This design was run with a modified .lib file in place of the original IHP SG13G2 PDK's. Gate delays, capacitances and power were changed (see the excerpt below), so these are not the results of the original IHP SG13G2. The PDK's .lef, .gds and wire RC files are unchanged.

--- src/rtl/seq_logic_unit.sv ---
// rtl/seq_logic_unit.sv - multi-cycle chunked bitwise logic unit (AND/OR/XOR/NOR)
// Operands are latched on start and processed CHUNK bits per cycle, LSB chunk first.
module seq_logic_unit #(
  parameter int WIDTH = 32,
  parameter int CHUNK = 8
) (
  input  logic             clk,
  input  logic             reset,
  input  logic             start,
  input  logic [1:0]       op,
  input  logic [WIDTH-1:0] first,
  input  logic [WIDTH-1:0] second,
  output logic             busy,
  output logic             done,
  output logic [WIDTH-1:0] result,
  output logic             zero
);

  localparam int N  = WIDTH / CHUNK;
  localparam int CW = (N > 1) ? $clog2(N) : 1;
  localparam logic [CW-1:0] LAST = CW'(N - 1);

  localparam logic [1:0] OP_AND = 2'b00;
  localparam logic [1:0] OP_OR  = 2'b01;
  localparam logic [1:0] OP_XOR = 2'b10;

  typedef enum logic [1:0] {S_IDLE, S_RUN, S_DONE} state_t;

  state_t           r_state;
  logic [CW-1:0]    r_cnt;
  logic [1:0]       r_op;
  logic [WIDTH-1:0] r_a;
  logic [WIDTH-1:0] r_b;
  logic [WIDTH-1:0] r_shadow;

  logic [WIDTH-1:0] w_word;
  logic [WIDTH-1:0] w_merged;
  int               w_base;

  always_comb begin
    case (r_op)
      OP_AND:  w_word = r_a & r_b;
      OP_OR:   w_word = r_a | r_b;
      OP_XOR:  w_word = r_a ^ r_b;
      default: w_word = ~(r_a | r_b);
    endcase
  end

  // Shadow with the current slice patched in; on the last chunk this is the full result.
  always_comb begin
    w_base   = int'(r_cnt) * CHUNK;
    w_merged = r_shadow;
    w_merged[w_base +: CHUNK] = w_word[w_base +: CHUNK];
  end

  always_ff @(posedge clk or posedge reset) begin
    if (reset) begin
      r_state  <= S_IDLE;
      r_cnt    <= '0;
      r_op     <= '0;
      r_a      <= '0;
      r_b      <= '0;
      r_shadow <= '0;
      busy     <= 1'b0;
      done     <= 1'b0;
      result   <= '0;
      zero     <= 1'b1;
    end else begin
      case (r_state)
        S_IDLE, S_DONE: begin
          done <= 1'b0;
          if (start) begin
            r_a     <= first;
            r_b     <= second;
            r_op    <= op;
            r_cnt   <= '0;
            busy    <= 1'b1;
            r_state <= S_RUN;
          end else begin
            r_state <= S_IDLE;
          end
        end
        S_RUN: begin
          r_shadow <= w_merged;
          if (r_cnt == LAST) begin
            result  <= w_merged;
            zero    <= (w_merged == '0);
            busy    <= 1'b0;
            done    <= 1'b1;
            r_cnt   <= '0;
            r_state <= S_DONE;
          end else begin
            r_cnt <= r_cnt + 1'b1;
          end
        end
        default: r_state <= S_IDLE;
      endcase
    end
  end

endmodule
--- config.mk ---
export PLATFORM = ihp-sg13g2
export DESIGN_NAME = seq_logic_unit
export DESIGN_NICKNAME = d
export VERILOG_FILES = /design/src/rtl/seq_logic_unit.sv
export SDC_FILE = /design/constraint.sdc
export NUM_CORES = 1
export LEC_CHECK = 0
export BUFFER_PORTS_ARGS = -buffer_cell sg13g2_buf_2
export CAP_MARGIN = 0
export CORE_MARGIN = 18
export CORE_UTILIZATION = 57
export DETAILED_ROUTE_END_ITERATION = 10
export GPL_TIMING_DRIVEN = 0
export LIB_FILES = /design/modified/sg13g2_stdcell_typ_1p20V_25C.lib
export PLACE_DENSITY = 0.82
export SETUP_SLACK_MARGIN = 0.3
export SYNTH_ARGS = -nofsm -noshare
export SYNTH_HDL_FRONTEND = slang
export SYNTH_SLANG_ARGS = --single-unit
--- constraint.sdc ---
create_clock -name clk -period 3 [get_ports clk]
set_input_delay 0.3 -clock clk [delete_from_list [all_inputs] [get_ports clk]]
set_output_delay 0.3 -clock clk [all_outputs]
set_load 0.01 [all_outputs]
--- ihp-sg13g2_excerpts/config.mk ---
# Some lines of ihp-sg13g2/config.mk
# A value set with ?= is a default, which the design's own settings replace.
export DONT_USE_CELLS += \
sg13g2_lgcp_1 \
sg13g2_sighold \
sg13g2_slgcp_1 \
sg13g2_dfrbp_2
export MIN_ROUTING_LAYER    ?= Metal2
export MAX_ROUTING_LAYER    ?= Metal5
--- ihp-sg13g2_excerpts/tech.lef ---
# Some lines of ihp-sg13g2/lef/sg13g2_tech.lef
LAYER Metal1
  TYPE ROUTING ;
  DIRECTION HORIZONTAL ;
  PITCH 0.42 ;
  WIDTH 0.16 ;
END Metal1
LAYER Metal2
  TYPE ROUTING ;
  DIRECTION VERTICAL ;
  PITCH 0.48 ;
  WIDTH 0.20 ;
END Metal2
LAYER Metal3
  TYPE ROUTING ;
  DIRECTION HORIZONTAL ;
  PITCH 0.42 ;
  WIDTH 0.20 ;
END Metal3
LAYER Metal4
  TYPE ROUTING ;
  DIRECTION VERTICAL ;
  PITCH 0.48 ;
  WIDTH 0.20 ;
END Metal4
LAYER Metal5
  TYPE ROUTING ;
  DIRECTION HORIZONTAL ;
  PITCH 0.42 ;
  WIDTH 0.20 ;
END Metal5
# Some lines of ihp-sg13g2/lef/sg13g2_stdcell.lef
SITE CoreSite
  CLASS CORE ;
  SIZE 0.48 BY 3.78 ;
END CoreSite
--- ihp-sg13g2_excerpts/setRC.tcl ---
# Some lines of ihp-sg13g2/setRC.tcl
# Resistance in kohm and capacitance in pF, per um of wire. Final timing uses extracted values instead.
set_layer_rc -layer Metal2 -resistance 2.53519E-03 -capacitance 1.69121E-04
set_layer_rc -layer Metal3 -resistance 1.54329E-03 -capacitance 1.82832E-04
set_layer_rc -layer Metal4 -resistance 6.31424E-04 -capacitance 1.66454E-04
set_layer_rc -layer Metal5 -resistance 6.84051E-04 -capacitance 8.57431E-05
set_wire_rc -signal -resistance 2.07259E-03 -capacitance 1.73072E-04
set_wire_rc -clock -resistance 2.48603E-03 -capacitance 1.44812E-04
--- ihp-sg13g2_excerpts/modified/cells.lib ---
/* modified .lib: these are not the original PDK's values */
/* Excerpt of the modified library that the flow read. It holds, for a selection of cell families,
   the type with the most total area after synthesis of run 1. Some cells of the worst setup path
   after synthesis of run 1 are included. Some of that path's arcs have their delay table, with only
   the index points near the path's slews and loads. Where several tables fit an arc's edges, the
   slowest sets its delay; tables that set no delay on this path are left out. The other tables are
   samples, cut to their first index points. Other cells, attributes and tables are omitted. */
/* /design/modified/sg13g2_stdcell_typ_1p20V_25C.lib (modified) */
library (sg13g2_stdcell_typ_1p20V_25C) {
  delay_model : table_lookup;
  capacitive_load_unit (1,pf);
  leakage_power_unit : "1pW";
  time_unit : "1ns";
  voltage_unit : "1V";
  input_threshold_pct_fall : 50;
  input_threshold_pct_rise : 50;
  nom_voltage : 1.2;
  output_threshold_pct_fall : 50;
  output_threshold_pct_rise : 50;
  slew_lower_threshold_pct_fall : 20;
  slew_lower_threshold_pct_rise : 20;
  slew_upper_threshold_pct_fall : 80;
  slew_upper_threshold_pct_rise : 80;
  power_lut_template (POWER_7x7ds1) {
    variable_1 : input_transition_time;
    variable_2 : total_output_net_capacitance;
  }
  lu_table_template (TIMING_DELAY_7x7ds1) {
    variable_1 : input_net_transition;
    variable_2 : total_output_net_capacitance;
  }
  power_lut_template (passive_POWER_7x1ds1) {
    variable_1 : input_transition_time;
  }
  cell (sg13g2_a21oi_1) {
    area : 9.072;
    cell_leakage_power : 264.442;
    pin (Y) {
      direction : "output";
      function : "!((A1*A2)+B1)";
      max_capacitance : 0.3;
    }
    pin (A1) {
      direction : "input";
      capacitance : 0.0022303;
    }
    pin (A2) {
      direction : "input";
      capacitance : 0.00225662;
    }
    pin (B1) {
      direction : "input";
      capacitance : 0.00212993;
    }
  }
  cell (sg13g2_a22oi_1) {
    area : 10.8486;
    pin (Y) {
      direction : "output";
      function : "!((A1*A2)+(B1*B2))";
      max_capacitance : 0.3;
      timing () {
        related_pin : "B1";
        timing_sense : negative_unate;
        timing_type : combinational;
        when : "(A1 * !A2)";
        cell_fall (TIMING_DELAY_7x7ds1) {
          index_1 ("0.0186, 0.0966, 0.174");
          index_2 ("0.001, 0.0234");
          values ( \
            "0.0506835, 0.170955", \
            "0.0839453, 0.21901", \
            "0.104167, 0.259749" \
          );
        }
      }
    }
    pin (A1) {
      direction : "input";
      capacitance : 0.00229667;
    }
    pin (A2) {
      direction : "input";
      capacitance : 0.00229081;
    }
    pin (B1) {
      direction : "input";
      capacitance : 0.00224802;
    }
    pin (B2) {
      direction : "input";
      capacitance : 0.00223139;
    }
  }
  cell (sg13g2_and2_1) {
    area : 9.072;
    cell_leakage_power : 356.41;
    pin (X) {
      direction : "output";
      function : "(A*B)";
      max_capacitance : 0.3;
    }
    pin (A) {
      direction : "input";
      capacitance : 0.0019832;
    }
    pin (B) {
      direction : "input";
      capacitance : 0.00197817;
    }
  }
  cell (sg13g2_and3_1) {
    area : 12.7008;
    pin (X) {
      direction : "output";
      function : "(A*B*C)";
      max_capacitance : 0.3;
      timing () {
        related_pin : "C";
        timing_sense : positive_unate;
        timing_type : combinational;
        cell_rise (TIMING_DELAY_7x7ds1) {
          index_1 ("0.0186, 0.0966");
          index_2 ("0.001, 0.0234");
          values ( \
            "0.118411, 0.205073", \
            "0.1518, 0.239213" \
          );
        }
      }
    }
    pin (A) {
      direction : "input";
      capacitance : 0.00197786;
    }
    pin (B) {
      direction : "input";
      capacitance : 0.00196124;
    }
    pin (C) {
      direction : "input";
      capacitance : 0.00196753;
    }
  }
  cell (sg13g2_buf_16) {
    area : 45.36;
    cell_leakage_power : 2230.48;
    pin (X) {
      direction : "output";
      function : "A";
      max_capacitance : 4.8;
      timing () {
        related_pin : "A";
        timing_sense : positive_unate;
        timing_type : combinational;
        cell_rise (TIMING_DELAY_7x7ds1) {
          index_1 ("0.0186, 0.0966, 0.174");
          index_2 ("0.001, 0.3744");
          values ( \
            "0.0503726, 0.116948", \
            "0.084249, 0.151898", \
            "0.106223, 0.175687" \
          );
        }
      }
    }
    pin (A) {
      direction : "input";
      capacitance : 0.0163679;
    }
  }
  cell (sg13g2_dfrbpq_1) {
    area : 48.9888;
    cell_leakage_power : 1046.56;
    pin (Q) {
      direction : "output";
      function : "IQ";
      max_capacitance : 0.3;
      timing () {
        related_pin : "CLK";
        timing_sense : non_unate;
        timing_type : rising_edge;
        cell_rise (TIMING_DELAY_7x7ds1) {
          index_1 ("0.0186, 0.0966");
          index_2 ("0.001, 0.0234");
          values ( \
            "0.221963, 0.31461", \
            "0.275314, 0.368777" \
          );
        }
      }
    }
    pin (CLK) {
      direction : "input";
      capacitance : 0.00299125;
      internal_power () {
        rise_power (passive_POWER_7x1ds1) {
          index_1 ("0.0186, 0.0966, 0.174");
          values ( \
            "0.00618621, 0.00596988, 0.00598466" \
          );
        }
      }
    }
    pin (D) {
      direction : "input";
      capacitance : 0.00153319;
    }
    pin (RESET_B) {
      direction : "input";
      capacitance : 0.00549359;
    }
    ff (IQ,IQN) {
      clear : "RESET_B'";
      clocked_on : "CLK";
      next_state : "D";
    }
  }
  cell (sg13g2_inv_1) {
    area : 5.4432;
    cell_leakage_power : 90.0946;
    pin (Y) {
      direction : "output";
      function : "!(A)";
      max_capacitance : 0.3;
      timing () {
        related_pin : "A";
        timing_sense : negative_unate;
        timing_type : combinational;
        cell_rise (TIMING_DELAY_7x7ds1) {
          index_1 ("0.0186, 0.0966, 0.174");
          index_2 ("0.001, 0.0234");
          values ( \
            "0.01748, 0.0721624", \
            "0.0338584, 0.108272", \
            "0.0420404, 0.136876" \
          );
        }
      }
    }
    pin (A) {
      direction : "input";
      capacitance : 0.00329757;
    }
  }
  cell (sg13g2_mux2_1) {
    area : 18.144;
    cell_leakage_power : 367.045;
    pin (X) {
      direction : "output";
      function : "(!S*A0)+(S*A1)";
      max_capacitance : 0.3;
      timing () {
        related_pin : "A0";
        timing_sense : positive_unate;
        timing_type : combinational;
        cell_rise (TIMING_DELAY_7x7ds1) {
          index_1 ("0.0186, 0.0966, 0.174");
          index_2 ("0.001, 0.0234");
          values ( \
            "0.0715415, 0.135491", \
            "0.103701, 0.167952", \
            "0.125585, 0.190644" \
          );
        }
      }
      internal_power () {
        related_pin : "S";
        rise_power (POWER_7x7ds1) {
          index_1 ("0.0186, 0.0966");
          index_2 ("0.001, 0.0234");
          values ( \
            "0.00544606, 0.00567442", \
            "0.00539126, 0.00560804" \
          );
        }
      }
    }
    pin (A0) {
      direction : "input";
      capacitance : 0.00208541;
    }
    pin (A1) {
      direction : "input";
      capacitance : 0.00216346;
    }
    pin (S) {
      direction : "input";
      capacitance : 0.00378773;
    }
  }
  cell (sg13g2_nand2_1) {
    area : 7.2576;
    cell_leakage_power : 179.553;
    pin (Y) {
      direction : "output";
      function : "!(A*B)";
      max_capacitance : 0.3;
      timing () {
        related_pin : "A";
        timing_sense : negative_unate;
        timing_type : combinational;
        cell_rise (TIMING_DELAY_7x7ds1) {
          index_1 ("0.0186, 0.0966, 0.174");
          index_2 ("0.001, 0.0234, 0.039");
          values ( \
            "0.0197647, 0.0755685, 0.113184", \
            "0.0380239, 0.112676, 0.151633", \
            "0.047136, 0.142078, 0.185688" \
          );
        }
      }
    }
    pin (A) {
      direction : "input";
      capacitance : 0.0023376;
    }
    pin (B) {
      direction : "input";
      capacitance : 0.00241228;
    }
  }
  cell (sg13g2_nor2_1) {
    area : 7.2576;
    cell_leakage_power : 162.53;
    pin (Y) {
      direction : "output";
      function : "!(A+B)";
      max_capacitance : 0.3;
    }
    pin (A) {
      direction : "input";
      capacitance : 0.0026758;
    }
    pin (B) {
      direction : "input";
      capacitance : 0.00256877;
    }
  }
  cell (sg13g2_nor2b_2) {
    area : 12.7008;
    pin (Y) {
      direction : "output";
      function : "!(A+!B_N)";
      max_capacitance : 0.6;
      timing () {
        related_pin : "B_N";
        timing_sense : positive_unate;
        timing_type : combinational;
        cell_rise (TIMING_DELAY_7x7ds1) {
          index_1 ("0.0966, 0.174");
          index_2 ("0.001, 0.0468, 0.078");
          values ( \
            "0.122413, 0.264733, 0.359321", \
            "0.148922, 0.292074, 0.386625" \
          );
        }
      }
    }
    pin (A) {
      direction : "input";
      capacitance : 0.00499105;
    }
    pin (B_N) {
      direction : "input";
      capacitance : 0.00235881;
    }
  }
  cell (sg13g2_nor4_2) {
    area : 21.7728;
    pin (Y) {
      direction : "output";
      function : "!(A+B+C+D)";
      max_capacitance : 0.6;
      timing () {
        related_pin : "A";
        timing_sense : negative_unate;
        timing_type : combinational;
        cell_rise (TIMING_DELAY_7x7ds1) {
          index_1 ("0.0186, 0.0966");
          index_2 ("0.001, 0.0468, 0.078");
          values ( \
            "0.116764, 0.40542, 0.599019", \
            "0.143493, 0.432726, 0.62702" \
          );
        }
      }
    }
    pin (A) {
      direction : "input";
      capacitance : 0.00506781;
    }
    pin (B) {
      direction : "input";
      capacitance : 0.0050311;
    }
    pin (C) {
      direction : "input";
      capacitance : 0.00499141;
    }
    pin (D) {
      direction : "input";
      capacitance : 0.00486989;
    }
  }
  cell (sg13g2_o21ai_1) {
    area : 9.072;
    cell_leakage_power : 327.998;
    pin (Y) {
      direction : "output";
      function : "!((A1+A2)*B1)";
      max_capacitance : 0.3;
      timing () {
        related_pin : "A1";
        timing_sense : negative_unate;
        timing_type : combinational;
        cell_rise (TIMING_DELAY_7x7ds1) {
          index_1 ("0.0186, 0.0966, 0.174");
          index_2 ("0.001, 0.0234, 0.039");
          values ( \
            "0.0528048, 0.176665, 0.261477", \
            "0.0753252, 0.202265, 0.287301", \
            "0.0899684, 0.224174, 0.309521" \
          );
        }
      }
      internal_power () {
        related_pin : "B1";
        rise_power (POWER_7x7ds1) {
          index_1 ("0.0186, 0.0966");
          index_2 ("0.001, 0.0234, 0.039");
          values ( \
            "0.00146722, 0.00191215, 0.00190555", \
            "0.00133435, 0.00170767, 0.00174143" \
          );
        }
      }
    }
    pin (A1) {
      direction : "input";
      capacitance : 0.00320297;
    }
    pin (A2) {
      direction : "input";
      capacitance : 0.00317357;
    }
    pin (B1) {
      direction : "input";
      capacitance : 0.00304915;
    }
  }
  cell (sg13g2_or2_1) {
    area : 9.072;
    cell_leakage_power : 237.833;
    pin (X) {
      direction : "output";
      function : "(A+B)";
      max_capacitance : 0.3;
      timing () {
        related_pin : "A";
        timing_sense : positive_unate;
        timing_type : combinational;
        cell_rise (TIMING_DELAY_7x7ds1) {
          index_1 ("0.0186, 0.0966");
          index_2 ("0.001, 0.0234");
          values ( \
            "0.082859, 0.179841", \
            "0.13749, 0.235241" \
          );
        }
      }
    }
    pin (A) {
      direction : "input";
      capacitance : 0.00269094;
    }
    pin (B) {
      direction : "input";
      capacitance : 0.00250386;
    }
  }
  cell (sg13g2_xor2_1) {
    area : 14.5152;
    cell_leakage_power : 330.822;
    pin (X) {
      direction : "output";
      function : "(A^B)";
      max_capacitance : 0.3;
      timing () {
        related_pin : "A";
        timing_sense : non_unate;
        timing_type : combinational;
        cell_rise (TIMING_DELAY_7x7ds1) {
          index_1 ("0.0186, 0.0966");
          index_2 ("0.001, 0.0234, 0.039");
          values ( \
            "0.0499173, 0.162067, 0.238878", \
            "0.0742387, 0.190202, 0.267263" \
          );
        }
      }
    }
    pin (A) {
      direction : "input";
      capacitance : 0.0042515;
    }
    pin (B) {
      direction : "input";
      capacitance : 0.00380035;
    }
  }
}
# results with the modified .lib
=== Word level (Yosys, flattened, before mapping) ===
Cells that the tools add are included.

* Register bits: 137
* Output and inout bits: 35
* Logic and storage cells: 49

* Add/subtract/negate cells: 2
* Equal/unequal tests: 7
* Shifts and indexed selects: 3
* Multiplexer cells: 13
* Bitwise operators: 4
* Reductions and logical operators: 10

{| class="wikitable"
|+ Operators with widths
! cell !! count
|-
| 32-bit case mux with 3 select lines || 1
|-
| 5-bit negation with 33-bit output || 1
|-
| 8-bit by 33-bit variable shift with 32-bit output, first input constant || 1
|-
| 8-bit by 33-bit indexed part select with 32-bit output || 1
|-
| 32-bit bitwise AND || 1
|-
| 32-bit bitwise mux || 1
|-
| 32-bit zero test || 1
|-
| 32-bit NOT || 1
|-
| 32-bit bitwise OR || 1
|-
| 32-bit by 6-bit indexed part select with 8-bit output || 1
|-
| 32-bit bitwise XOR || 1
|-
| 2-bit case mux with 2 select lines || 2
|-
| 2-bit AND reduction || 4
|-
| 2-bit == test, second input constant || 3
|-
| 2-bit two-way mux || 3
|-
| 2-bit by 1-bit == test with 1-bit output, second input constant || 2
|-
| 2-bit zero test || 2
|-
| 1-bit two-way mux || 4
|-
| 2-bit != test, second input constant || 2
|-
| 1-bit case mux with 2 select lines || 2
|-
| 3-bit AND reduction || 1
|-
| 2-bit by 1-bit adder with 2-bit output, second input constant || 1
|-
| 2-bit nonzero test || 1
|-
| 2-bit OR reduction || 1
|}

=== Depth between registers and ports, before layout ===
Gate-level depths: netlist of run 1.

* Word-level depth: 7
* Gate-level depth with buffers: 10
* Mapped depth without buffers: 7

=== Worst setup path after synthesis of run 1 ===
OpenSTA, ideal clock, no wires.

* Path type: register to register
* Start: reg r_cnt[1]
* End: reg zero
* Arrival: 1.156 ns
* Required time: 2.812 ns
* Setup slack: 1.656 ns
* Cell stages (with the launch flop): 8
* Path buffers: 0
* Clock period less this slack: 1.344 ns
* Cells stage by stage: dfrbpq_1 -> nor2b_2 -> or2_1 -> a22oi_1 -> nor4_2 -> and3_1 -> and4_1 -> a22oi_1

* Longest elaborated chain between the ends: 4
* Elaborated cells on any way between the ends: 8
* Classes of those cells: add/sub (1); eq/ne (1); shift (3); mux (1); reduce/logical (2)

{| class="wikitable"
|+ RTL lines
! element !! RTL line !! text
|-
| start: declaration || 30 || <nowiki>logic [CW-1:0] r_cnt;</nowiki>
|-
| start signal: assignment || 93 || <nowiki>r_cnt <= r_cnt + 1'b1;</nowiki>
|-
| 32-bit by 6-bit indexed part select with 8-bit output or 5-bit negation with 33-bit output (tied branches) || 53 || <nowiki>w_merged[w_base +: CHUNK] = w_word[w_base +: CHUNK];</nowiki>
|-
| 8-bit by 33-bit indexed part select with 32-bit output or 8-bit by 33-bit variable shift with 32-bit output (tied branches) || 53 ||
|-
| 32-bit bitwise mux || 53 ||
|-
| 32-bit zero test || 87 || <nowiki>zero <= (w_merged == '0);</nowiki>
|-
| end signal: assignment || 87 ||
|-
| end: declaration || 16 || <nowiki>output logic zero</nowiki>
|}

Parallel ways exist; a longest one is shown, timed or not.
A chain may end at the register's enable or synchronous reset.

=== Worst setup path in the final report of run 1 ===
* Start: reg r_op[0]
* End: reg zero

* Longest elaborated chain between the ends: 6
* Elaborated cells on any way between the ends: 8
* Classes of those cells: eq/ne (2); shift (2); mux (2); reduce/logical (2)

{| class="wikitable"
|+ RTL lines
! element !! RTL line !! text
|-
| start: declaration || 31 || <nowiki>logic [1:0] r_op;</nowiki>
|-
| start signal: assignment || 75 || <nowiki>r_op <= op;</nowiki>
|-
| 2-bit == test, or another cell as far along || 41 || <nowiki>case (r_op)</nowiki>
|-
| 32-bit case mux with 3 select lines (*) || 41 ||
|-
| 32-bit by 6-bit indexed part select with 8-bit output (*) || 53 ||
|-
| 8-bit by 33-bit indexed part select with 32-bit output (*) || 53 ||
|-
| 32-bit bitwise mux (*) || 53 ||
|-
| 32-bit zero test (*) || 87 ||
|}

Every way passes the cells marked *; elsewhere a longest branch is shown, timed or not.

=== Use of the excerpt's cells after synthesis of run 1 ===
{| class="wikitable"
|+ Cells by type
! cell !! count !! area (µm²)
|-
| dfrbpq_1 || 129 || 6319.6
|-
| mux2_1 || 78 || 1415.2
|-
| o21ai_1 || 102 || 925.3
|-
| nand2_1 || 61 || 442.7
|-
| xor2_1 || 30 || 435.5
|-
| a21oi_1 || 27 || 244.9
|-
| buf_16 || 4 || 181.4
|-
| inv_1 || 25 || 136.1
|-
| a22oi_1 || 10 || 108.5
|-
| nor2_1 || 14 || 101.6
|-
| and2_1 || 5 || 45.4
|-
| or2_1 || 5 || 45.4
|-
| and3_1 || 2 || 25.4
|-
| nor2b_2 || 2 || 25.4
|-
| nor4_2 || 1 || 21.8
|-
| types not in the excerpt (19) || 127 || 1371.7
|-
| all cells || 622 || 11845.8
|}

=== Worst setup path after synthesis of run 1, arc by arc ===
OpenSTA, ideal clock, no wires.

* Path type: register to register
* Launch clock arrival: 0.0000 ns

{| class="wikitable"
|+ Arcs
! cell !! pins !! edge in and out !! input transition (ns) !! output load (pF) !! arc delay (ns) !! arrival at the output (ns)
|-
| dfrbpq_1 || CLK to Q || rise to rise || 0.0000 || 0.0159 || 0.2707 || 0.2707
|-
| nor2b_2 || B_N to Y || rise to rise || 0.1055 || 0.0123 || 0.1606 || 0.4313
|-
| or2_1 || A to X || rise to rise || 0.0815 || 0.0024 || 0.1328 || 0.5640
|-
| a22oi_1 || B1 to Y || rise to fall || 0.0337 || 0.0051 || 0.0798 || 0.6438
|-
| nor4_2 || A to Y || fall to rise || 0.0784 || 0.0020 || 0.1436 || 0.7875
|-
| and3_1 || C to X || rise to rise || 0.0888 || 0.0020 || 0.1523 || 0.9397
|-
| and4_1 || B to X || rise to rise || 0.0332 || 0.0023 || 0.1585 || 1.0983
|-
| a22oi_1 || B2 to Y || rise to fall || 0.0420 || 0.0015 || 0.0575 || 1.1558
|}

* Arrival: 1.1558 ns
* Required time: 2.8120 ns
* Setup slack: 1.6562 ns

# results with the modified .lib
==> impl_metrics.env, run 1 <==
export IMPL_status="finished with violations"
export IMPL_violations="max-fanout violations"
export IMPL_worstPathArrival_ps=2270
export IMPL_crit_top_cell="buf_16"
export IMPL_postCtsHoldBufs=0
export IMPL_dp_hpwl_mm=20.8
export IMPL_clk_path_buf_depth=3
export IMPL_clk_latency_ps=320
export IMPL_critPathTopFamily="buffers and inverters"
export IMPL_grt_overflow=0
export IMPL_syn_area_sq_um=11800
export IMPL_ys_ff_latch=129
export IMPL_rows=37
export IMPL_h_tree_depth=5
export IMPL_synth_most_common_cell="dfrbpq_1"
export IMPL_grt_max_degree=17
export IMPL_syn_nets=691
export IMPL_power_leakage_uw=0.746
export IMPL_post_synth_top_area_cell="dfrbpq_1"
export IMPL_fin_nets=902
export IMPL_cts_resized_gates=0
export IMPL_worstSetupStartpointType="register"
export IMPL_max_freq_mhz=463
export IMPL_first_pass_iters=4
export IMPL_vdd_drop_max_v=0.00611
export IMPL_final_hold_violation_count=0
export IMPL_min_path_type="in -> reg"
export IMPL_cts_made_buffers=49
export IMPL_min_period_over_period_pct=72.1
export IMPL_synthToLayoutAreaGrowth_pct=24.1
export IMPL_cts_setup_buffers=0
export IMPL_cpMaxStageDelayCell="dfrbpq_1"
export IMPL_ios=104
export IMPL_tightest_slew_ps=297
export IMPL_synthXorXnorAreaFrac_pct=3.92
export IMPL_wl_mm=27.5
export IMPL_antenna_found_initial=0
export IMPL_cp_slowest_stage_delay_ps=280
export IMPL_initial_utilization_pct=59.0
export IMPL_fillers=858
export IMPL_vias=5564
export IMPL_layout_drive_gt1_share_pct=22.4
export IMPL_holdPathStages=3
export IMPL_muxShareOfSynthArea_pct=11.9
export IMPL_worstPathMaxFanout=8
export IMPL_yosys_warnings=1
export IMPL_synth_cells=622
export IMPL_dr_first_iter_drc_count=423
export IMPL_cts_tree="done"
export IMPL_clkTransAtPathRegs_ps=20
export IMPL_min_period_ps=2160
export IMPL_synthSimpleGateAreaFrac_pct=10.8
export IMPL_slew_headroom_pct=88.2
export IMPL_crit_chain="buf_16 -> buf_16 -> buf_1 -> buf_16 -> buf_1 -> o21ai_1 -> a21oi_2 -> a22oi_1 -> nand4_1 -> nor4_1 -> a22oi_1"
export IMPL_n_antenna_cell=0
export IMPL_ys_seq_area_share_pct=53.3
export IMPL_p_per_area_nw_per_um2=433
export IMPL_fin_worst_skew_ps=5.24
export IMPL_crit_cells=11
export IMPL_routabilityCongestion=0.520
export IMPL_placed_area_sq_um=13200
export IMPL_synth_compound_area_share_pct=14.0
export IMPL_grt_pass1_wl_mm=42.2
export IMPL_tap_cells=0
export IMPL_drc=0
export IMPL_path_buf_inv=5
export IMPL_setup_tns_ps=0
export IMPL_crit_required_ps=3110
export IMPL_slew_viol_final=0
export IMPL_setup_violations=0
export IMPL_synth_top_area_share_pct=53.3
export IMPL_rsz0062_at_grt="false"
export IMPL_synth_comb_area_leader="compound AO/OA/AOI/OAI gates"
export IMPL_endpoint_kind="register"
export IMPL_grt_pass1_vias=5840
export IMPL_track_usage_pct=11.3
export IMPL_die_w_um=180
export IMPL_drv_fanout=1
export IMPL_drv_cap=0
export IMPL_io_buffers=103
export IMPL_ant_nets=0
export IMPL_cts_sinks=129
export IMPL_yosys_most_used_dff="dfrbpq_1"
export IMPL_synth_common_cells="dfrbpq_1, o21ai_1, mux2_1, nand2_1, xor2_1"
export IMPL_synth_avg_cell_area_sq_um=19.0
export IMPL_post_drt_wl_per_cell_um=33.0
export IMPL_ff2ff_path_depth=11
export IMPL_dieArea_sq_um=32500
export IMPL_worstSetupPathType="reg -> reg"
export IMPL_die_h_um=180
export IMPL_viasPerCell=6.69
export IMPL_design_area_sq_um=14700
export IMPL_ys_top_cells_by_area="dfrbpq_1, mux2_1, o21ai_1"
export IMPL_synth_cell_types=34
export IMPL_cts_root_buf="buf_8"
export IMPL_core_area_sq_um=20100
area by class of cell:
class	instances	area (sq um)	share of cell area, %
Clock inverter	1	5.44	0.0370
Clock buffer	49	1500	10.2
Sequential cell	129	6320	43.0
Timing Repair Buffer	160	1350	9.17
Buffer	41	562	3.82
Multi-Input combinational cell	426	4820	32.8
Inverter	26	145	0.987
cells in the final DEF, fill, tap and decap left out:
cell	n
nand4_1	6
inv_2	2
nor4_2	1
and2_1	5
and4_1	1
buf_4	2
a21o_1	12
nor2_2	1
or2_1	5
nand3_1	23
xor2_1	30
dfrbpq_1	129
o21ai_1	102
nor2b_2	2
buf_16	20
nand2b_1	12
xnor2_1	2
buf_1	78
a21oi_2	7
inv_1	25
a221oi_1	9
and3_1	2
nand2_1	61
and3_2	1
buf_2	112
buf_8	38
nor4_1	4
nor2_1	14
nor3_1	3
a22oi_1	10
a21oi_1	27
or4_1	1
mux2_1	78
nor2b_1	7
worst paths after layout:
| kind | startpoint | to | slack [ps] |
|---|---|---|---|
| worst max-delay path | r_op[0] | zero | 840 |
| worst min register to register | result[8] | result[8] | 350 |
| worst min-delay path | op[1] | r_op[1] | 150 |
| worst max register to register | r_op[0] | zero | 840 |
| max in group asynchronous | reset | r_a[16] | 1940 |
| min in group asynchronous | reset | r_b[21] | 440 |
power breakdown:
part	total [uW]	switching (uW)	internal (uW)
clock network	1690	634	1060
logic	2310	1420	897
registers	2370	425	1950
registers in the layout (all words and copies together), names as in the netlist:
signal    count
r_op          2
done          1
zero          1
r_state       2
busy          1
r_shadow     24
r_a          32
r_cnt         2
r_b          32
result       32
stage by stage:
stage	setup slack (ps)	hold slack, ps	instances	total power, uW	utilization (%)
finish	838	147	832	6370	73.3
global route	651	135	832	6780	73.3
CTS	861	127	832	6330	73.3
detailed placement	889	345	782	4580	65.7
global placement	889	341	725	4320	63.7
floorplan	1290	328	622	3710	-
cell families (layout without fill, tap and decap cells):
| family | Yosys count | after routing |
|---|---|---|
| compound gates | 167 | 167 |
| mux | 78 | 78 |
| flops | 129 | 129 |
| xor+xnor | 32 | 32 |
| buf+inv | 67 | 277 |
| simple gates | 149 | 149 |
routing by layer:
metal   vias up  share of wire [%]  global-route usage (%)  wire length, um
Metal2     2597                 52                    28.9            14300
Metal1     2717                  -                       -                -
Metal5        -              0.044                       0               12
Metal3      245                 42                    17.0            11600
Metal4        5                5.6                   0.875             1530
worst reg2reg max path, stage by stage (launching register included):
cell	delay [ps]
dfrbpq_1	280
buf_16	90
buf_16	60
buf_1	210
buf_16	130
buf_1	140
o21ai_1	120
a21oi_2	90
a22oi_1	260
nand4_1	170
nor4_1	280
a22oi_1	140
(Power assumes the default switching activity.)
==> inputs of run 2 (changes only) <==
Clock period 3 ns to 2 ns, I/O delays scaled along.
# results with the modified .lib
==> run 2 against run 1 <==
Net effect:
- the flow still finishes with violations (max-fanout violations)
- via count rose by 4.7%
- hold slack got worse by 100 ps
- clock skew fell by 0.50 ps
- flip-flop and latch count did not move
- critical path type unchanged
- critical endpoint unchanged
- die area did not move
- first-iteration DRC count rose by 22%
==> impl_metrics.env, run 2 (synthesis gave the netlist of run 1 again) <==
export IMPL_dp_hpwl_mm=20.8
export IMPL_crit_top_cell="buf_16"
export IMPL_cts_sinks=129
export IMPL_viasPerCell=6.89
export IMPL_worstSetupPathType="reg -> reg"
export IMPL_grt_pass1_wl_mm=42.4
export IMPL_rsz0062_at_grt="true"
export IMPL_worstPathMaxFanout=8
export IMPL_grt_overflow=0
export IMPL_status="finished with violations"
export IMPL_drc=0
export IMPL_ios=104
export IMPL_track_usage_pct=11.4
export IMPL_h_tree_depth=5
export IMPL_n_antenna_cell=0
export IMPL_drv_fanout=1
export IMPL_vdd_drop_max_v=0.00936
export IMPL_dr_first_iter_drc_count=514
export IMPL_p_per_area_nw_per_um2=657
export IMPL_power_leakage_uw=0.741
export IMPL_cts_root_buf="buf_8"
export IMPL_clk_latency_ps=320
export IMPL_fin_worst_skew_ps=4.74
export IMPL_cts_tree="done"
export IMPL_min_period_ps=1680
export IMPL_dieArea_sq_um=32500
export IMPL_highest_layer="Metal5"
export IMPL_clkTransAtPathRegs_ps=20
export IMPL_grt_max_degree=17
export IMPL_die_h_um=180
export IMPL_wl_metal2_mm=14.6
export IMPL_core_area_sq_um=20100
export IMPL_min_period_over_period_pct=84.0
export IMPL_endpoint_kind="register"
export IMPL_ant_nets=0
export IMPL_slew_viol_final=0
export IMPL_cpMaxStageDelayCell="dfrbpq_2"
export IMPL_p_total_uw=9890
export IMPL_min_path_type="in -> reg"
export IMPL_cp_slowest_stage_delay_ps=270
export IMPL_clk_path_buf_depth=3
export IMPL_tightest_slew_ps=294
export IMPL_first_pass_iters=4
export IMPL_antenna_found_initial=0
export IMPL_layout_commonest_cell="dfrbpq_1"
export IMPL_rows=37
export IMPL_mostFrequentLayoutCells="dfrbpq_1, buf_2, o21ai_1"
export IMPL_fin_nets=915
export IMPL_max_freq_mhz=595
export IMPL_setup_violations=0
export IMPL_hold_slack_ps=45.6
export IMPL_crit_required_ps=2120
export IMPL_metal4_length_mm=2.15
export IMPL_final_hold_violation_count=0
export IMPL_slew_headroom_pct=88.3
export IMPL_initial_utilization_pct=59.0
export IMPL_post_drt_wl_per_cell_um=34.1
export IMPL_grt_pass1_vias=5840
export IMPL_finalNonFillerCells=845
export IMPL_worstPathArrival_ps=1800
export IMPL_drv_cap=0
export IMPL_cts_made_buffers=49
export IMPL_worstSetupStartpointType="register"
export IMPL_wl_metal3_mm=12.0
export IMPL_wl_mm=28.8
export IMPL_synthToLayoutAreaGrowth_pct=27.0
export IMPL_io_buffers=103
export IMPL_routabilityCongestion=0.520
export IMPL_violations="max-fanout violations"
export IMPL_tap_cells=0
export IMPL_dp_cells=782
export IMPL_layout_drive_gt1_share_pct=26.0
export IMPL_crit_chain="buf_16 -> buf_16 -> buf_16 -> buf_16 -> buf_16 -> buf_2 -> o21ai_1 -> and3_1 -> nand4_1 -> o21ai_1 -> nor3_2 -> nor4_2 -> a22oi_1"
export IMPL_vias=5826
export IMPL_biggestRegsByFlops="r_a (32), r_b (32), result (32)"
export IMPL_die_w_um=180
run 2: cell count changes in the layout (fill, tap and decap cells not counted), sizes merged:
cell | previous run | this run
buf | 250 | 263
run 2: critical path: cells and delay by family (launching register included):
kind            cells  cell delay, ps
buf+inv             6             420
flops               1             270
simple gates        4             520
compound gates      3             270
run 2: area by class of cell:
| cell class | count | area (sq um) |
|---|---|---|
| Sequential cell | 129 | 6330 |
| Timing Repair Buffer | 173 | 1630 |
| Clock buffer | 49 | 1500 |
| Multi-Input combinational cell | 426 | 4870 |
| Fill cell | 789 | 5030 |
| Clock inverter | 1 | 5.44 |
| Buffer | 41 | 564 |
| Inverter | 26 | 145 |
run 2: path summary, 6_finish.rpt:
check,start,to,slack (ps),cells after the start
max reg2reg,r_op[0],zero,320,13
max,r_op[0],zero,320,13
min,second[22],r_b[22],50,3
min reg2reg,result[8],result[8],350,2
max in group asynchronous,reset,r_a[0],1030,5
min in group asynchronous,reset,r_b[21],330,3
run 2: metal layers:
layer	up-vias	global-route usage (%)
Metal1	2750	-
Metal2	2736	29.2
Metal3	332	17.2
Metal4	8	0.943
Metal5	-	0
run 2: repair_timing:
item | CTS | global route
hold buffers | 0 | 0
gates resized for setup | 27 | 23
pin swaps | 4 | 9
setup endpoints to repair | 26 | 16
setup buffers | 2 | 11
gates cloned | 0 | 0
run 2: report_power, final:
group | switching [uW] | total [uW] | internal (uW)
sequential | 644 | 3570 | 2920
combinational | 2270 | 3780 | 1500
clock | 962 | 2550 | 1580
run 2: per-stage QoR:
| step | setup TNS, ps | worst slack [ps] | cell area [sq um] | utilization (%) |
|---|---|---|---|---|
| 6_report | 0 | 320 | 15000 | 75.0 |
| 5_1_grt | 0 | 210 | 15000 | 75.0 |
| 4_1_cts | 0 | 293 | 14800 | 73.8 |
| 3_5_place_dp | -218 | -111 | 13200 | 65.7 |
| 3_3_place_gp | -172 | -11.2 | 12800 | 63.7 |
| 2_1_floorplan | 0 | 386 | 11800 | - |
==> inputs of run 3 (changes only) <==
Settings changed: CORE_UTILIZATION 57 to 51, PLACE_DENSITY 0.82 to 0.77.
Clock period 2 ns to 1.4 ns, I/O delays scaled along.
# results with the modified .lib
==> run 3 against run 2 <==
Net effect:
- the run ends with max-fanout violations, negative setup slack unresolved
- sequential power up 47%
- power up 69%
- flip-flop and latch count unchanged
- worst setup slack worse by 690 ps
- via count up 20%
- global-route usage up 0.94 points
- first-iteration DRC count up 77%
- critical path depth down 4
==> impl_metrics.env, run 3 (synthesis gave the netlist of run 1 again) <==
export IMPL_status="finished with violations"
export IMPL_violations="max-fanout violations, negative setup slack"
export IMPL_design_area_sq_um=17700
export IMPL_p_per_area_nw_per_um2=944
export IMPL_die_h_um=188
export IMPL_n_antenna_cell=0
export IMPL_power_leakage_uw=0.904
export IMPL_ios=104
export IMPL_crit_chain="buf_16 -> buf_8 -> buf_16 -> xor2_1 -> o21ai_1 -> a21oi_2 -> or4_1 -> nor4_2 -> a22oi_1"
export IMPL_reg2reg_slack_ps=-370
export IMPL_dieArea_sq_um=35500
export IMPL_grtUsagemetal2_pct=32.2
export IMPL_utilization_pct=77.1
export IMPL_worstPathArrival_ps=1890
export IMPL_rsz0062_at_grt="true"
export IMPL_tightest_slew_ps=287
export IMPL_synthToLayoutAreaGrowth_pct=49.7
export IMPL_cts_root_buf="buf_8"
export IMPL_grt_overflow=0
export IMPL_cp_endpoint="zero"
export IMPL_grt_use_metal4_pct=1.74
export IMPL_r2r_start="r_op[0]"
export IMPL_tap_cells=0
export IMPL_grt_pass1_wl_mm=49.4
export IMPL_drv_fanout=1
export IMPL_cts_tree="done"
export IMPL_biggestRegsByFlops="r_a (32), r_b (32), result (32)"
export IMPL_layout_drive_gt1_share_pct=33.4
export IMPL_r2r_end="zero"
export IMPL_post_drt_wl_per_cell_um=40.8
export IMPL_fin_worst_skew_ps=7.51
export IMPL_min_period_over_period_pct=126
export IMPL_track_usage_pct=12.4
export IMPL_die_w_um=188
export IMPL_ff2ff_path_depth=9
export IMPL_wl_mm=38.0
export IMPL_mostFrequentLayoutCells="dfrbpq_1, buf_2, o21ai_1"
export IMPL_final_hold_violation_count=0
export IMPL_cts_sinks=129
export IMPL_h_tree_depth=5
export IMPL_cpMaxStageDelayCell="or4_1"
export IMPL_dr_first_iter_drc_count=911
export IMPL_clk_latency_ps=320
export IMPL_cts_made_buffers=49
export IMPL_layout_commonest_cell="dfrbpq_1"
export IMPL_endpoint_kind="register"
export IMPL_routabilityCongestion=0.513
export IMPL_metal3_usage_pct=17.6
export IMPL_initial_utilization_pct=51.5
export IMPL_crit_required_ps=1520
export IMPL_worstSetupStartpointType="register"
export IMPL_grt_pass1_vias=6325
export IMPL_drc=0
export IMPL_ant_nets=0
export IMPL_placed_area_sq_um=13300
export IMPL_top_usage_layer="Metal2"
export IMPL_setup_violations=38
export IMPL_core_area_sq_um=23000
export IMPL_fin_nets=1001
export IMPL_first_pass_iters=5
export IMPL_crit_top_cell="buf_16"
export IMPL_grt_max_degree=17
export IMPL_cp_slowest_stage_delay_ps=360
export IMPL_drv_cap=0
export IMPL_clk_path_buf_depth=3
export IMPL_antenna_found_initial=0
export IMPL_min_period_ps=1770
export IMPL_worstPathMaxFanout=8
export IMPL_vdd_drop_max_v=0.00843
export IMPL_viasPerCell=7.48
export IMPL_io_buffers=103
export IMPL_slew_viol_final=0
export IMPL_clkTransAtPathRegs_ps=20
export IMPL_critPathLaunch="r_op[0]"
export IMPL_slew_headroom_pct=88.6
export IMPL_post_route_worst_setup_slack_ps=-369
export IMPL_vias=6976
export IMPL_rows=40
export IMPL_min_path_type="in -> reg"
export IMPL_worstSetupPathType="reg -> reg"
export IMPL_max_freq_mhz=565
export IMPL_dp_hpwl_mm=21.0
## run 3: cell count changes in the layout (fill, tap and decap cells not counted), sizes merged
| cell | delta |
|---|---|
| buf | +52 |
| dlygate4sd3 | +35 |
## run 3: where the power goes
group	switching, uW	internal [uW]
logic	4350	3400
registers	1060	4180
clock network	1490	2270
total	6900	9850
## run 3: metal layers
metal | vias to the layer above | routed length, um
Metal1 | 2913 | -
Metal4 | 24 | 4930
Metal5 | - | 112
Metal3 | 676 | 15100
Metal2 | 3363 | 17800
## run 3: what timing repair did
action,in CTS,in global routing
cloned,0,0
pin swaps,45,35
gates resized for setup,176,68
setup endpoints to repair,117,117
endpoints found under the hold margin,13,22
hold buffers,13,22
setup buffers,36,28
## run 3: worst max-delay path, delay by kind of cell, from the launching register on
family / cells / cell delay, ps
flip-flops: 1 / 280
AO/OA/AOI/OAI: 3 / 450
XOR/XNOR: 1 / 90
buffers and inverters: 3 / 220
AND/OR/NAND/NOR: 2 / 520
## run 3: final cells by class
cell class / count / area (sq um)
clock buffers: 50 / 1510
repair buffers: 259 / 3690
multi-input cells: 426 / 5010
flip-flops and latches: 129 / 6330
inverters: 26 / 160
clock inverters: 1 / 5.44
fillers: 740 / 5270
plain buffers: 41 / 1030
## run 3: metrics by stage
step	total power [uW]	instances	setup TNS, ps	setup WS, ps	hold WS (ps)
finish	16800	932	-3240	-369	13.1
global route	17500	932	-4880	-413	-3.57
CTS	15000	882	-457	-179	1.23
detailed placement	9910	782	-16150	-691	310
global placement	9360	725	-158	-158	303
floorplan	8020	622	0	93.1	239
## run 3: worst min-delay path by stage
stage / from / endpoint / slack (ps) / depth (start not counted)
floorplan: second[22] / r_b[22] / 240 / 2
global placement: second[22] / r_b[22] / 300 / 3
detailed placement: second[22] / r_b[22] / 310 / 3
CTS: second[10] / r_b[10] / 1 / 2
global route: second[19] / r_b[19] / -4 / 2
finish: first[18] / r_a[18] / 10 / 2
